`src/rtl/avalon_st_policer.sv`:
```
// rtl/avalon_st_policer.sv - Avalon-ST policer: SOP/EOP framing, empty masking, truncation, violation counters.
module avalon_st_policer #(
    parameter int DATA_WIDTH_IN_BYTES = 16,
    parameter int MAX_BEATS           = 64,
    parameter int SOP_MODE            = 0,
    parameter int CNT_WIDTH           = 16,
    localparam int DW = DATA_WIDTH_IN_BYTES * 8,
    localparam int EW = (DATA_WIDTH_IN_BYTES > 1) ? $clog2(DATA_WIDTH_IN_BYTES) : 1
) (
    input  logic                 clk,
    input  logic                 rst,
    input  logic [DW-1:0]        untrusted_msg_data,
    input  logic                 untrusted_msg_valid,
    output logic                 untrusted_msg_rdy,
    input  logic                 untrusted_msg_sop,
    input  logic                 untrusted_msg_eop,
    input  logic [EW-1:0]        untrusted_msg_empty,
    output logic [DW-1:0]        enforced_msg_data,
    output logic                 enforced_msg_valid,
    input  logic                 enforced_msg_rdy,
    output logic                 enforced_msg_sop,
    output logic                 enforced_msg_eop,
    output logic [EW-1:0]        enforced_msg_empty,
    output logic                 missing_sop,
    output logic                 unexpected_sop,
    output logic                 truncated,
    output logic [CNT_WIDTH-1:0] missing_sop_cnt,
    output logic [CNT_WIDTH-1:0] unexpected_sop_cnt,
    output logic [CNT_WIDTH-1:0] truncated_cnt
);

    localparam int BW = $clog2(MAX_BEATS + 1);

    typedef enum logic [1:0] {BETWEEN_MSG, IN_MSG, FILLER, DISCARD} state_t;

    state_t          state, state_n;
    logic [BW-1:0]   beat_cnt, beat_cnt_n;
    logic [DW-1:0]   held_data;
    logic            held_eop;
    logic [EW-1:0]   held_empty;

    logic            can_load, accept, hold_ld;
    logic            ld, ld_sop, ld_eop;
    logic [DW-1:0]   ld_data, ld_data_masked;
    logic [EW-1:0]   ld_empty, in_empty_c;
    logic            ms_n, us_n, tr_n;

    function automatic logic [DW-1:0] mask_lanes(input logic [DW-1:0] d, input logic [EW-1:0] e);
        mask_lanes = d;
        for (int i = 0; i < DATA_WIDTH_IN_BYTES; i++) begin
            if (i < int'(e)) mask_lanes[8*i +: 8] = 8'h00;
        end
    endfunction

    assign can_load   = !enforced_msg_valid || enforced_msg_rdy;
    assign accept     = untrusted_msg_valid && untrusted_msg_rdy;
    assign in_empty_c = (int'(untrusted_msg_empty) >= DATA_WIDTH_IN_BYTES) ?
                        EW'(DATA_WIDTH_IN_BYTES - 1) : untrusted_msg_empty;

    always_comb begin
        untrusted_msg_rdy = 1'b0;
        case (state)
            BETWEEN_MSG, IN_MSG: untrusted_msg_rdy = can_load;
            FILLER:              untrusted_msg_rdy = 1'b0;
            DISCARD:             untrusted_msg_rdy = 1'b1;
            default:             untrusted_msg_rdy = 1'b0;
        endcase
    end

    always_comb begin
        state_n    = state;
        beat_cnt_n = beat_cnt;
        ld         = 1'b0;
        ld_data    = untrusted_msg_data;
        ld_sop     = 1'b0;
        ld_eop     = 1'b0;
        ld_empty   = '0;
        hold_ld    = 1'b0;
        ms_n       = 1'b0;
        us_n       = 1'b0;
        tr_n       = 1'b0;
        case (state)
            BETWEEN_MSG: begin
                if (accept) begin
                    if (untrusted_msg_sop) begin
                        ld         = 1'b1;
                        ld_sop     = 1'b1;
                        beat_cnt_n = BW'(1);
                        if (untrusted_msg_eop) begin
                            ld_eop   = 1'b1;
                            ld_empty = in_empty_c;
                        end else if (MAX_BEATS == 1) begin
                            ld_eop  = 1'b1;
                            tr_n    = 1'b1;
                            state_n = DISCARD;
                        end else begin
                            state_n = IN_MSG;
                        end
                    end else begin
                        ms_n = 1'b1;
                    end
                end
            end
            IN_MSG: begin
                if (accept) begin
                    us_n = untrusted_msg_sop;
                    if (untrusted_msg_sop && SOP_MODE == 1) begin
                        // Close the open message with a filler EOP; the SOP beat waits in the hold register.
                        ld         = 1'b1;
                        ld_data    = '0;
                        ld_eop     = 1'b1;
                        hold_ld    = 1'b1;
                        beat_cnt_n = '0;
                        state_n    = FILLER;
                    end else begin
                        ld         = 1'b1;
                        beat_cnt_n = beat_cnt + BW'(1);
                        if (untrusted_msg_eop) begin
                            ld_eop   = 1'b1;
                            ld_empty = in_empty_c;
                            state_n  = BETWEEN_MSG;
                        end else if (int'(beat_cnt) + 1 == MAX_BEATS) begin
                            ld_eop  = 1'b1;
                            tr_n    = 1'b1;
                            state_n = DISCARD;
                        end
                    end
                end
            end
            FILLER: begin
                if (can_load) begin
                    ld         = 1'b1;
                    ld_data    = held_data;
                    ld_sop     = 1'b1;
                    ld_eop     = held_eop;
                    ld_empty   = held_empty;
                    beat_cnt_n = BW'(1);
                    if (held_eop) begin
                        state_n = BETWEEN_MSG;
                    end else if (MAX_BEATS == 1) begin
                        ld_eop  = 1'b1;
                        tr_n    = 1'b1;
                        state_n = DISCARD;
                    end else begin
                        state_n = IN_MSG;
                    end
                end
            end
            DISCARD: begin
                if (accept && untrusted_msg_eop) state_n = BETWEEN_MSG;
            end
            default: state_n = BETWEEN_MSG;
        endcase
    end

    assign ld_data_masked = ld_eop ? mask_lanes(ld_data, ld_empty) : ld_data;

    always_ff @(posedge clk or posedge rst) begin
        if (rst) begin
            state              <= BETWEEN_MSG;
            beat_cnt           <= '0;
            held_data          <= '0;
            held_eop           <= 1'b0;
            held_empty         <= '0;
            enforced_msg_valid <= 1'b0;
            enforced_msg_data  <= '0;
            enforced_msg_sop   <= 1'b0;
            enforced_msg_eop   <= 1'b0;
            enforced_msg_empty <= '0;
        end else begin
            state    <= state_n;
            beat_cnt <= beat_cnt_n;
            if (hold_ld) begin
                held_data  <= untrusted_msg_data;
                held_eop   <= untrusted_msg_eop;
                held_empty <= untrusted_msg_eop ? in_empty_c : '0;
            end
            if (can_load) begin
                enforced_msg_valid <= ld;
                if (ld) begin
                    enforced_msg_data  <= ld_data_masked;
                    enforced_msg_sop   <= ld_sop;
                    enforced_msg_eop   <= ld_eop;
                    enforced_msg_empty <= ld_empty;
                end
            end
        end
    end

    always_ff @(posedge clk or posedge rst) begin
        if (rst) begin
            missing_sop        <= 1'b0;
            unexpected_sop     <= 1'b0;
            truncated          <= 1'b0;
            missing_sop_cnt    <= '0;
            unexpected_sop_cnt <= '0;
            truncated_cnt      <= '0;
        end else begin
            missing_sop    <= ms_n;
            unexpected_sop <= us_n;
            truncated      <= tr_n;
            if (ms_n && missing_sop_cnt != '1)    missing_sop_cnt    <= missing_sop_cnt + 1'b1;
            if (us_n && unexpected_sop_cnt != '1) unexpected_sop_cnt <= unexpected_sop_cnt + 1'b1;
            if (tr_n && truncated_cnt != '1)      truncated_cnt      <= truncated_cnt + 1'b1;
        end
    end

endmodule

```
`config.mk`:
```
export PLATFORM = asap7
export DESIGN_NAME = avalon_st_policer
export DESIGN_NICKNAME = d
export VERILOG_FILES = /design/src/rtl/avalon_st_policer.sv
export SDC_FILE = /design/constraint.sdc
export NUM_CORES = 1
export LEC_CHECK = 0
export ABC_AREA = 1
export BUFFER_PORTS_ARGS = -buffer_cell BUFx4_ASAP7_75t_R
export CAP_MARGIN = 25
export CORE_UTILIZATION = 48
export CORNER = TC
export CTS_CLUSTER_DIAMETER = 15
export DETAILED_ROUTE_END_ITERATION = 8
export PLACE_DENSITY = 0.78
export SLEW_MARGIN = 20
export SYNTH_ARGS = -nofsm -noshare
export SYNTH_HDL_FRONTEND = slang
export SYNTH_SLANG_ARGS = --single-unit
```
`constraint.sdc`:
```
# times in ps, capacitances in fF
create_clock -name clk -period 535 [get_ports clk]
set_clock_uncertainty 5 [all_clocks]
set_input_delay 53.5 -clock clk [delete_from_list [all_inputs] [get_ports clk]]
set_output_delay 53.5 -clock clk [all_outputs]
set_load 5 [all_outputs]
```
## Word-level counts from Yosys, hierarchy flattened

Index checks and enable logic that the tools add are counted.

- Latch bits: 0
- RAM bits: 0
- Word-level logic and storage cells: 118
- Bits in read-only memories: 0
- Memories kept: 0
- Output and inout port bits: 187
- Input bits: 138
- Flip-flop bits (word level): 195

- Multipliers: 0
- Divide/modulo/power cells: 0
- Add/subtract/negate cells: 5
- Shift-type cells: 0
- Reductions and logical operators: 13
- Magnitude comparators: 15
- Equal/unequal tests: 14
- Bitwise logic cells: 0
- Mux-type cells: 58

Operators with widths:

| kind | count |
|---|---|
| 128-bit 2-to-1 mux | 1 |
| 120-bit 2-to-1 mux | 1 |
| 8-bit 2-to-1 mux | 15 |
| 16-bit by 1-bit adder with 16-bit output (second input constant) | 3 |
| 16-bit inequality test (second input constant) | 3 |
| 4-bit < comparator (first input constant) | 7 |
| 7-bit 2-to-1 mux | 4 |
| 7-bit one-hot mux with 3 select lines | 1 |
| 1-bit 2-to-1 mux | 18 |
| 3-bit by 4-bit < comparator with 1-bit output (first input constant) | 4 |
| 2-bit 2-to-1 mux | 8 |
| 4-bit 2-to-1 mux | 4 |
| 2-bit inequality test (second input constant) | 6 |
| 7-bit by 1-bit adder with 8-bit output (second input constant) | 1 |
| 8-bit by 7-bit equality test with 1-bit output (second input constant) | 1 |
| 1-bit by 4-bit < comparator with 1-bit output (first input constant) | 2 |
| 2-bit by 4-bit < comparator with 1-bit output (first input constant) | 2 |
| 2-bit one-hot mux with 4 select lines | 1 |
| 4-bit one-hot mux with 2 select lines | 1 |
| 7-bit by 1-bit adder with 7-bit output (second input constant) | 1 |
| 7-bit AND reduction | 1 |
| 1-bit one-hot mux with 3 select lines | 2 |
| 1-bit logical AND | 5 |
| 5-bit AND reduction | 1 |
| other kinds (10) | 12 |

## Logic depth before layout (Yosys ltp)

Gate-level depths: netlist of run 1.

- Depth after elaboration: 9
- Gate-level depth with buffers: 11
- Gate-level depth less buffers: 9

## Least setup slack after synthesis of run 1

OpenSTA, ideal clock, no wires.

- Kind: register to register
- Start point: register state[0]
- End point: register enforced_msg_data[0]
- Library setup time: 27.9 ps
- Data required time: 502.1 ps
- Stages on the path, launching flop included: 10
- Buffers on the path: 2
- Arrival: 293.4 ps
- Path slack: 208.7 ps
- Cell sequence: DFFASRHQNx1 > INVx4 > NOR2x2 > INVx3 > NAND2x2 > OA21x2 > INVx1 > BUFx2 > BUFx3 > OAI22x1

- Cells in the longest elaborated chain, start to end: 9

Ends and longest elaborated chain:

| what | RTL line | text |
|---|---|---|
| start, declared | 36 | `state_t state, state_n;` |
| start signal, assigned | 171 | `state <= state_n;` |
| 2-bit by 1-bit equality test with 1-bit output or 2-bit logical NOT (tied branches) | 62, 82 |  |
| 2-bit OR reduction | 62 | `case (state)` |
| 1-bit one-hot mux with 3 select lines | 62 |  |
| 1-bit logical AND | 56 | `assign accept = untrusted_msg_valid && untrusted_msg_rdy;` |
| 4-bit 2-to-1 mux, on equally long branches | 84, 105 |  |
| 4-bit one-hot mux with 2 select lines | 82 | `case (state)` |
| 1-bit by 4-bit < comparator with 1-bit output | 51 | `if (i < int'(e)) mask_lanes[8*i +: 8] = 8'h00;` |
| 8-bit 2-to-1 mux | 51 |  |
| 120-bit 2-to-1 mux | 156 | `assign ld_data_masked = ld_eop ? mask_lanes(ld_data, ld_empty) : ld_data;` |
| end signal, assigned | 181 | `enforced_msg_data <= ld_data_masked;` |
| end, declared | 18 | `output logic [DW-1:0] enforced_msg_data,` |

Several ways; a longest one is shown, not always the timed one.
A chain may end at the register's enable or synchronous reset.

## Final worst setup path of run 1

- Start point: register state[1]
- End point: register enforced_msg_data[32]

- Cells in the longest elaborated chain, start to end: 9

Ends and longest elaborated chain:

| what | RTL line |
|---|---|
| 2-bit by 1-bit equality test with 1-bit output or 2-bit logical NOT (tied branches) | 62, 82 |
| 2-bit OR reduction | 62 |
| 1-bit one-hot mux with 3 select lines | 62 |
| 1-bit logical AND | 56 |
| 4-bit 2-to-1 mux, on equally long branches | 84, 105 |
| 4-bit one-hot mux with 2 select lines | 82 |
| 3-bit by 4-bit < comparator with 1-bit output | 51 |
| 8-bit 2-to-1 mux | 51 |
| 120-bit 2-to-1 mux | 156 |

Several ways; a longest one is shown, not always the timed one.

==> metrics.cfg, run 1 <==
[synthesis]
syn_avg_cell_area_um2=0.152
ys.flop_type=DFFASRHQNx1
synthArstFlopShare_pct=100
ys_types=34
ys_warn_count=1
syn_inst=941
synth_seq_area_share_pct=51.6
syn_area_um2=143
ys_ff_latch=195

[cells_and_area]
layout_common_cells=325 x BUFx4, 208 x INVx1, 195 x DFFASRHQNx1, 195 x TIEHIx1, 149 x NAND2x1
final_nets=1727
syn_to_final_growth_pct=42.4
final_core_util_pct=69.7
drive_gt1_share_pct=35.8
antenna_cells=0
mostFrequentLayoutCell=BUFx4

[clock_tree]
cts_resized=0
clockBufferDepth=2
clock_latency_ps=88
clock-sinks=195
cts_buffers=17
clk_pin_slew_ps=22
h-tree-depth=4
cts_tree=built
clock-root-buffer=BUFx4

[drt]
route.detailed.drc=0
drt_iter0_drc=269
via_per_inst=6.55
wl_mm=3.60
wl_per_cell_um=2.09
firstDrtPassIters=4
vias=11300
postRouteAntennaNets=0

[die]
start_util_pct=48.9
boundaryPins=325
num_rows=63
die_area_um2=372
fp.dieW_um=19.3
die_h_um=19.3
coreArea_um2=293

[worst_setup_path]
critPathMaxFanout=37
critPathMaxStageDelay_ps=93
path_cells=OAI21x1, NOR2x2, NAND2x2, INVx4, AND3x4, NOR2x2, AOI21x1, OAI22x1
startpoint_type=flop
reg2reg_from=state[1]
timing.rr.end=enforced_msg_data[32]
required_ps=606
crit_top_cell=NOR2x2
cp_num_buf_inv=1
reg2reg_slack_ps=110
arrival_ps=496
cp_top_family=simple AND/OR/NAND/NOR gates
path_class=flop to flop
rr_worst_depth=8
endpoint_kind=flop
crit_slowest_cell=DFFASRHQNx1

[timing]
maxSlewViolCount=0
setup_violations=0
rsz0062_at_grt=false
maxSlewHeadroom_pct=57.9
fmax_mhz=2360
fin_crit_ps=425
hold_viol_final=0
worst_pin_slew_ps=135
period_share_pct=79.4
setup_tns_ps=0

[run_status]
status=finished, final reports clean

[run]
drv_cap=0

[power_and_ir_drop]
power-per-cell-area_nw_per_um2=9310
total_power_w=0.00190
p_leak_nw=150
vdd_drop_max_mv=4.67

[global_route]
first_global_vias=10800
grtUsageTotal_pct=11.7
grt_pass1_wl_mm=5.54
grt_max_degree=119
gr-total-overflow=0

[placement]
io_buffers=324
place_congestion=0.572
hpwlAfterDp_mm=2.60

[worst_hold_path]
min-delay-start=untrusted_msg_data[74]
hold-path-cell-count=3
hp-class=input port to flop
whs_endpoint=enforced_msg_data[74]

## report_power, final
part,leakage [nW],switching [W],internal [W],total (W)
logic,110,0.000524,0.000371,0.000896
clock network,7.76,0.000185,0.000166,0.000351
registers,32.2,0.0000944,0.000559,0.000654
total,150,0.000804,0.00110,0.00190
## metrics by stage
step / worst slack, ps / hold WS (ps) / instance area, um^2 / std cells
final: 110 / 5.77 / 204 / 1728
after global routing: 91.1 / 0.210 / 204 / 1728
after CTS: 111 / 1.81 / 203 / 1719
after detailed placement: 115 / 51.2 / 187 / 1558
after global placement: 124 / 50.9 / 187 / 1558
after floorplan: 209 / 48.6 / 152 / 1135
## state kept, by name, indices dropped and copies added (netlist names)
name / flops
beat_cnt: 7
enforced_msg_data: 128
enforced_msg_empty: 4
enforced_msg_eop: 1
enforced_msg_sop: 1
enforced_msg_valid: 1
missing_sop: 1
missing_sop_cnt: 16
state: 2
truncated: 1
truncated_cnt: 16
unexpected_sop: 1
unexpected_sop_cnt: 16
## per-layer routing
metal / GRT usage (%) / vias to the layer above / wire [um]
M6: 0 / 2 / 0
M4: 5.41 / 231 / 465
M2: 25.4 / 6124 / 1190
M5: 3.98 / 2 / 210
M1: - / 4102 / -
M7: 0.0919 / - / 3
M3: 23.0 / 856 / 1740
## cells by family (layout without fill, tap and decap cells)
family	count (synthesis)	count (layout)	share of synthesized area, %
compound gates	193	193	17.3
other cells	1	195	0.0305
xor+xnor	37	37	4.15
simple gates	264	264	18.4
buf+inv	251	718	8.62
flops	195	195	51.6
## cells in the mapped netlist (all sizes together), types with 2 or more instances
library cell,n,share of area [%]
INV,216,6.7
DFFASRHQN,195,52
NAND2,154,9.6
OAI22,90,9.2
NOR2,51,3.4
AO32,41,3.3
XOR2,37,4.1
BUF,35,1.9
AOI21,31,2.5
NAND3,21,2.4
AND3,15,1.1
AO21,13,0.80
OAI21,11,0.89
NOR3,8,0.89
AND2,7,0.47
OA21,5,0.36
OR3,5,0.31
AND4,2,0.14
## worst register-to-register path: stages (launching register included)
cell,delay [ps]
DFFASRHQNx1,93
OAI21x1,40
NOR2x2,38
NAND2x2,32
INVx4,49
AND3x4,50
NOR2x2,24
AOI21x1,55
OAI22x1,28
## what timing repair did
action / CTS / global route
hold buffers: 129 / 7
setup buffers: 0 / 0
endpoints found under the hold margin: 129 / 27
## area by class of cell
class / count / area (um^2)
clock buffer: 20 / 3.85
clock inverter: 12 / 2.68
fill: 1424 / 88.9
inverter: 216 / 9.71
multi-input combinational: 494 / 57.1
sequential: 195 / 73.9
tap: 126 / 3.67
tie: 195 / 8.53
timing repair buffer: 470 / 44.7
## how the worst max path moves through the flow
| stage | end | cells after the start | from | slack (ps) |
|---|---|---|---|---|
| 2_1_floorplan | enforced_msg_data[0] | 9 | state[0] | 209 |
| 3_3_place_gp | enforced_msg_data[32] | 8 | state[1] | 124 |
| 3_5_place_dp | enforced_msg_data[32] | 8 | state[1] | 115 |
| 4_1_cts | enforced_msg_data[32] | 8 | state[1] | 111 |
| 5_1_grt | enforced_msg_data[34] | 8 | state[1] | 91 |
| 6_report | enforced_msg_data[32] | 8 | state[1] | 110 |
Power figures use the tool's default switching activity.
==> run 2, diff against run 1 <==
--- a/config.mk
+++ b/config.mk
@@ -8,11 +8,11 @@
 export ABC_AREA = 1
 export BUFFER_PORTS_ARGS = -buffer_cell BUFx4_ASAP7_75t_R
 export CAP_MARGIN = 25
-export CORE_UTILIZATION = 48
+export CORE_UTILIZATION = 54
 export CORNER = TC
 export CTS_CLUSTER_DIAMETER = 15
 export DETAILED_ROUTE_END_ITERATION = 8
-export PLACE_DENSITY = 0.78
+export PLACE_DENSITY = 0.83
 export SLEW_MARGIN = 20
 export SYNTH_ARGS = -nofsm -noshare
 export SYNTH_HDL_FRONTEND = slang
==> constraint.sdc (replaced) <==
# times in ps, capacitances in fF
create_clock -name clk -period 430 [get_ports clk]
set_clock_uncertainty 5 [all_clocks]
set_input_delay 43 -clock clk [delete_from_list [all_inputs] [get_ports clk]]
set_output_delay 43 -clock clk [all_outputs]
set_load 5 [all_outputs]
==> metrics.cfg, run 2 (same netlist as run 1, synthesis figures left out) <==
[worst_hold_path]
hold-path-cell-count=4  ; +1
hp-class=input port to flop

[drt]
dr_wl_m4_um=528  ; +14%
wl_mm=3.94  ; +9.2%
vias=12200  ; +7.6%
route.detailed.drc=0  ; unchanged
firstDrtPassIters=6  ; +2
wl_per_cell_um=2.13  ; +2.0%
m2_length_mm=1.15  ; -3.0%
via_per_inst=6.58  ; +0.41%
drt_iter0_drc=219  ; -19%
postRouteAntennaNets=0  ; unchanged
routed-wl-m3_mm=2.00  ; +15%

[global_route]
grtUsageTotal_pct=14.0  ; +2.3 points
first_global_vias=11800  ; +8.9%
gr-total-overflow=0  ; unchanged
grt_max_degree=84  ; -29%
grt_pass1_wl_mm=6.05  ; +9.2%

[power_and_ir_drop]
power-per-cell-area_nw_per_um2=11200  ; +21%
p_leak_nw=158  ; +5.4%
vdd_drop_max_mv=7.09  ; +52%

[clock_tree]
clockBufferDepth=2  ; unchanged
cts_buffers=17  ; unchanged
clock-sinks=195  ; unchanged
clock-root-buffer=BUFx4
cts_setup_buffers=0  ; unchanged
cts_tree=built
h-tree-depth=4  ; unchanged
clock_latency_ps=89  ; about the same
clk_pin_slew_ps=21  ; about the same
cts_resized=0  ; unchanged

[cells_and_area]
mostFrequentLayoutCell=BUFx4
antenna_cells=0  ; unchanged
drive_gt1_share_pct=40.6  ; +4.8 points
layout_common_cells=325 x BUFx4, 264 x BUFx2, 208 x INVx1
syn_to_final_growth_pct=48.7
largest_reg_flops=128  ; unchanged
largest-register=enforced_msg_data
final_nets=1856  ; +7.5%
final_core_util_pct=81.0  ; +11 points

[worst_setup_path]
critPathMaxFanout=22  ; -41%
required_ps=493  ; -113 ps
crit_slowest_cell=DFFASRHQNx1
startpoint_type=flop
path_class=flop to flop
critPathMaxStageDelay_ps=72  ; -21 ps
path_cells=OAI21x1, NOR2x2, NAND2x2, INVx4, AND3x4, NAND2x2, AOI21x1, OAI22x1
crit_top_cell=NAND2x2
endpoint_kind=flop
rr_worst_depth=8  ; unchanged
arrival_ps=445  ; -50 ps

[timing]
hold_viol_final=0  ; unchanged
fmax_mhz=2620  ; +11%
setup_violations=0  ; unchanged
maxSlewHeadroom_pct=55.5  ; -2.3 points
setup_tns_ps=0  ; unchanged
rsz0062_at_grt=false
maxSlewViolCount=0  ; unchanged
fin_crit_ps=382  ; -42.3 ps
whs_ps=7.44  ; +1.67 ps
period_share_pct=88.9  ; +9.5 points
worst_pin_slew_ps=142  ; +7.48 ps

[run]
drv_cap=0  ; unchanged

[die]
boundaryPins=325  ; unchanged
start_util_pct=54.5  ; +5.5 points
die_area_um2=335  ; -10%
die_h_um=18.3  ; -5.1%
num_rows=60  ; -4.8%
fp.dieW_um=18.3  ; -5.1%
coreArea_um2=263  ; -10%

[run_status]
status=finished, final reports clean

[placement]
hpwlAfterDp_mm=2.61  ; +0.47%
io_buffers=324  ; unchanged
place_congestion=0.550  ; -3.7%

==> run 2: cell types whose count changed in the layout (fill, tap and decap cells not counted), sizes merged <==
cell | before | now
BUF | 490 | 617
CKINVDC | 6 | 8
==> run 2: report_power, final <==
| group | total (W) | leakage [nW] | switching, W | internal, W |
|---|---|---|---|---|
| Combinational | 0.00114 | 118 | 0.000667 | 0.000477 |
| Sequential | 0.000818 | 32.2 | 0.000122 | 0.000696 |
| Clock | 0.000434 | 7.57 | 0.000241 | 0.000193 |
| Total | 0.00240 | 158 | 0.00103 | 0.00137 |
==> run 2: path summary, 6_finish.rpt <==
path	start	slack (ps)	endpoint
max in group asynchronous	rst	247	enforced_msg_data[45]
hold reg to reg	missing_sop_cnt[15]	51	missing_sop_cnt[15]
setup reg to reg	enforced_msg_valid	48	enforced_msg_data[49]
hold / removal	untrusted_msg_sop	7	missing_sop
setup / recovery	enforced_msg_valid	48	enforced_msg_data[49]
min in group asynchronous	rst	20	enforced_msg_data[5]
==> run 2: critical path, delay by kind of cell (launching register included) <==
kind | cells | cell delay [ps]
AOI/OAI and AO/OA | 3 | 103
buffers and inverters | 1 | 35
DFF | 1 | 72
and+or+nand+nor | 4 | 138
==> run 2: final cells by class <==
cell class              instances  area, um^2
multi-input cells             494        57.1
clock buffers                  18        3.44
flip-flops and latches        195        73.9
well taps                     120        3.50
tie cells                     195        8.53
inverters                     216        9.71
repair buffers                599        53.7
fillers                      1073        50.1
clock inverters                14        3.40
==> run 2: routing by layer <==
layer  up-vias  global-route usage [%]  part of all wire, %
M7           -                       0                    0
M6           0                       0                    0
M5           2                    5.75                  6.6
M4         242                    6.01                   13
M3        1061                    28.9                   51
M2        6506                    28.4                   29
M1        4361                       -                    -
==> run 2: through the flow <==
step | setup slack (ps) | std cells | power (W) | instance area, um^2
global route | 31.7 | 1851 | 0.00245 | 213
CTS | 52.1 | 1848 | 0.00238 | 213
floorplan | 104 | 1135 | 0.00152 | 152
detailed placement | 53.0 | 1556 | 0.00191 | 187
finish | 47.7 | 1851 | 0.00240 | 213
global placement | 62.0 | 1556 | 0.00190 | 187
==> run 2: repair_timing <==
item	4_1_cts	5_1_grt
endpoints found under the setup margin	0	0
hold buffers	260	3
hold endpoints to repair	181	3
==> run 3, diff against run 2 <==
--- a/config.mk
+++ b/config.mk
@@ -7,12 +7,13 @@
 export LEC_CHECK = 0
 export ABC_AREA = 1
 export BUFFER_PORTS_ARGS = -buffer_cell BUFx4_ASAP7_75t_R
-export CAP_MARGIN = 25
-export CORE_UTILIZATION = 54
+export CELL_PAD_IN_SITES_DETAIL_PLACEMENT = 1
+export CELL_PAD_IN_SITES_GLOBAL_PLACEMENT = 1
+export CORE_UTILIZATION = 42
 export CORNER = TC
 export CTS_CLUSTER_DIAMETER = 15
 export DETAILED_ROUTE_END_ITERATION = 8
-export PLACE_DENSITY = 0.83
+export PLACE_DENSITY_LB_ADDON = 0.1
 export SLEW_MARGIN = 20
 export SYNTH_ARGS = -nofsm -noshare
 export SYNTH_HDL_FRONTEND = slang
==> metrics.cfg, run 3 (same netlist as run 1, synthesis figures left out) <==
[die]
die_h_um=20.5  ; +12%
start_util_pct=42.4  ; -12 points
coreArea_um2=338  ; +28%
num_rows=68  ; +13%
die_area_um2=419  ; +25%
fp.dieW_um=20.5  ; +12%
boundaryPins=325  ; unchanged

[global_route]
top_usage_layer=M3
grtUsageTotal_pct=12.4  ; -1.5 points
grt_use_m2_pct=25.4  ; -3.0 points
gr-total-overflow=0  ; unchanged
grt_pass1_wl_mm=6.50  ; +7.4%
grt_max_degree=83  ; -1.2%
first_global_vias=11900  ; +1.2%
use_m4_pct=4.72  ; -1.3 points
use_m3_pct=27.0  ; -1.9 points

[cells_and_area]
fillers=2568  ; +140%
antenna_cells=0  ; unchanged
drive_gt1_share_pct=40.7  ; +0.10 points
mostFrequentLayoutCell=BUFx4
syn_to_final_growth_pct=47.8
fin_cells=1870  ; +1.0%
largest_reg_flops=128  ; unchanged
layout_common_cells=325 x BUFx4, 264 x BUFx2, 208 x INVx1
final_nets=1859  ; +0.16%
largest-register=enforced_msg_data

[clock_tree]
cts_buffers=17  ; unchanged
cts_tree=built
clock_latency_ps=88  ; about the same
clk_pin_slew_ps=21  ; about the same
clock-root-buffer=BUFx4
clock-sinks=195  ; unchanged
clockBufferDepth=2  ; unchanged
cts_setup_buffers=0  ; unchanged
cts_resized=0  ; unchanged
h-tree-depth=4  ; unchanged

[worst_setup_path]
critPathMaxStageDelay_ps=72  ; about the same
endpoint_kind=flop
crit_slowest_cell=DFFASRHQNx1
path_cells=OAI21x1, NOR2x2, NAND2x2, INVx4, AND3x4, NAND2x2, AOI21x1, OAI22x1
required_ps=488  ; -5 ps
arrival_ps=450  ; +5 ps
critPathMaxFanout=27  ; +23%
crit_top_cell=NAND2x2
path_class=flop to flop
startpoint_type=flop

[drt]
wl_per_cell_um=2.28  ; +7.2%
route.detailed.drc=0  ; unchanged
via_per_inst=6.40  ; -2.7%
postRouteAntennaNets=0  ; unchanged
drt_iter0_drc=243  ; +11%
wl_mm=4.26  ; +8.3%
firstDrtPassIters=4  ; -2
vias=12000  ; -1.7%

[power_and_ir_drop]
vdd_drop_max_mv=3.74  ; -47%
total_power_w=0.00237  ; -1.2%
power-per-cell-area_nw_per_um2=11200  ; -0.62%
p_leak_nw=157  ; -0.50%

[timing]
rsz0062_at_grt=false
setup_tns_ps=0  ; unchanged
worst_pin_slew_ps=210  ; +67.5 ps
maxSlewHeadroom_pct=34.4  ; -21 points
fin_crit_ps=392  ; +9.78 ps
fmax_mhz=2550  ; -2.5%
setup_violations=0  ; unchanged
hold_viol_final=0  ; unchanged
maxSlewViolCount=0  ; unchanged
period_share_pct=91.2  ; +2.3 points

[run_status]
status=finished, final reports clean

[placement]
io_buffers=324  ; unchanged
dpl.cell_count=1575  ; +1.2%
place_congestion=0.576  ; +4.6%
hpwlAfterDp_mm=2.85  ; +9.1%

[run]
drv_cap=0  ; unchanged

[worst_hold_path]
hp-class=input port to flop

==> run 3: critical path: cells and delay by family (launching register included) <==
| family | cells | cell delay [ps] |
|---|---|---|
| DFF | 1 | 72 |
| and+or+nand+nor | 4 | 140 |
| buffers and inverters | 1 | 37 |
| AOI/OAI and AO/OA | 3 | 102 |
==> run 3: area by class of cell <==
type | count | area (um^2) | area share, %
Clock buffer | 18 | 3.44 | 1.62
Clock inverter | 14 | 1.50 | 0.708
Inverter | 216 | 9.71 | 4.58
Multi-Input combinational cell | 494 | 57.1 | 26.9
Sequential cell | 195 | 73.9 | 34.9
Tap cell | 136 | 3.97 | 1.87
Tie cell | 195 | 8.53 | 4.02
Timing Repair Buffer | 602 | 53.8 | 25.4
==> run 3: final timing paths <==
| check | from | endpoint | slack [ps] | cells past startpoint |
|---|---|---|---|---|
| worst max-delay path | enforced_msg_valid | enforced_msg_data[55] | 38 | 8 |
| worst min-delay path | untrusted_msg_empty[1] | enforced_msg_empty[1] | 7 | 3 |
| worst max register to register | enforced_msg_valid | enforced_msg_data[55] | 38 | 8 |
| worst min register to register | missing_sop_cnt[15] | missing_sop_cnt[15] | 50 | 1 |
| max in group asynchronous | rst | enforced_msg_data[52] | 257 | 6 |
| min in group asynchronous | rst | enforced_msg_data[97] | 24 | 5 |
==> run 3: power breakdown <==
| group | internal, W | switching [W] | total [W] |
|---|---|---|---|
| logic | 0.000478 | 0.000672 | 0.00115 |
| registers | 0.000697 | 0.000124 | 0.000820 |
| clock network | 0.000182 | 0.000214 | 0.000396 |
==> run 3: through the flow <==
step                      instance area, um^2  utilization, %  hold slack [ps]  setup slack [ps]
final                                     212            62.7             6.85              37.9
after CTS                                 212            62.7            0.607              41.6
after global routing                      212            62.7             2.03              23.9
after global placement                    188            55.6             50.8              52.0
after floorplan                           152               -             45.1               104
after detailed placement                  188            55.6             50.7              46.1
==> run 3: what timing repair did <==
item                                    in CTS  in global routing
endpoints found under the hold margin      172                 10
hold buffers                               261                  2
endpoints found under the setup margin       0                  0
==> run 3: metal layers <==
layer  wire, um  share of wire (%)
M7            0                  0
M6            0                  0
M5          215                5.0
M4          437                 10
M3         2200                 52
M2         1410                 33
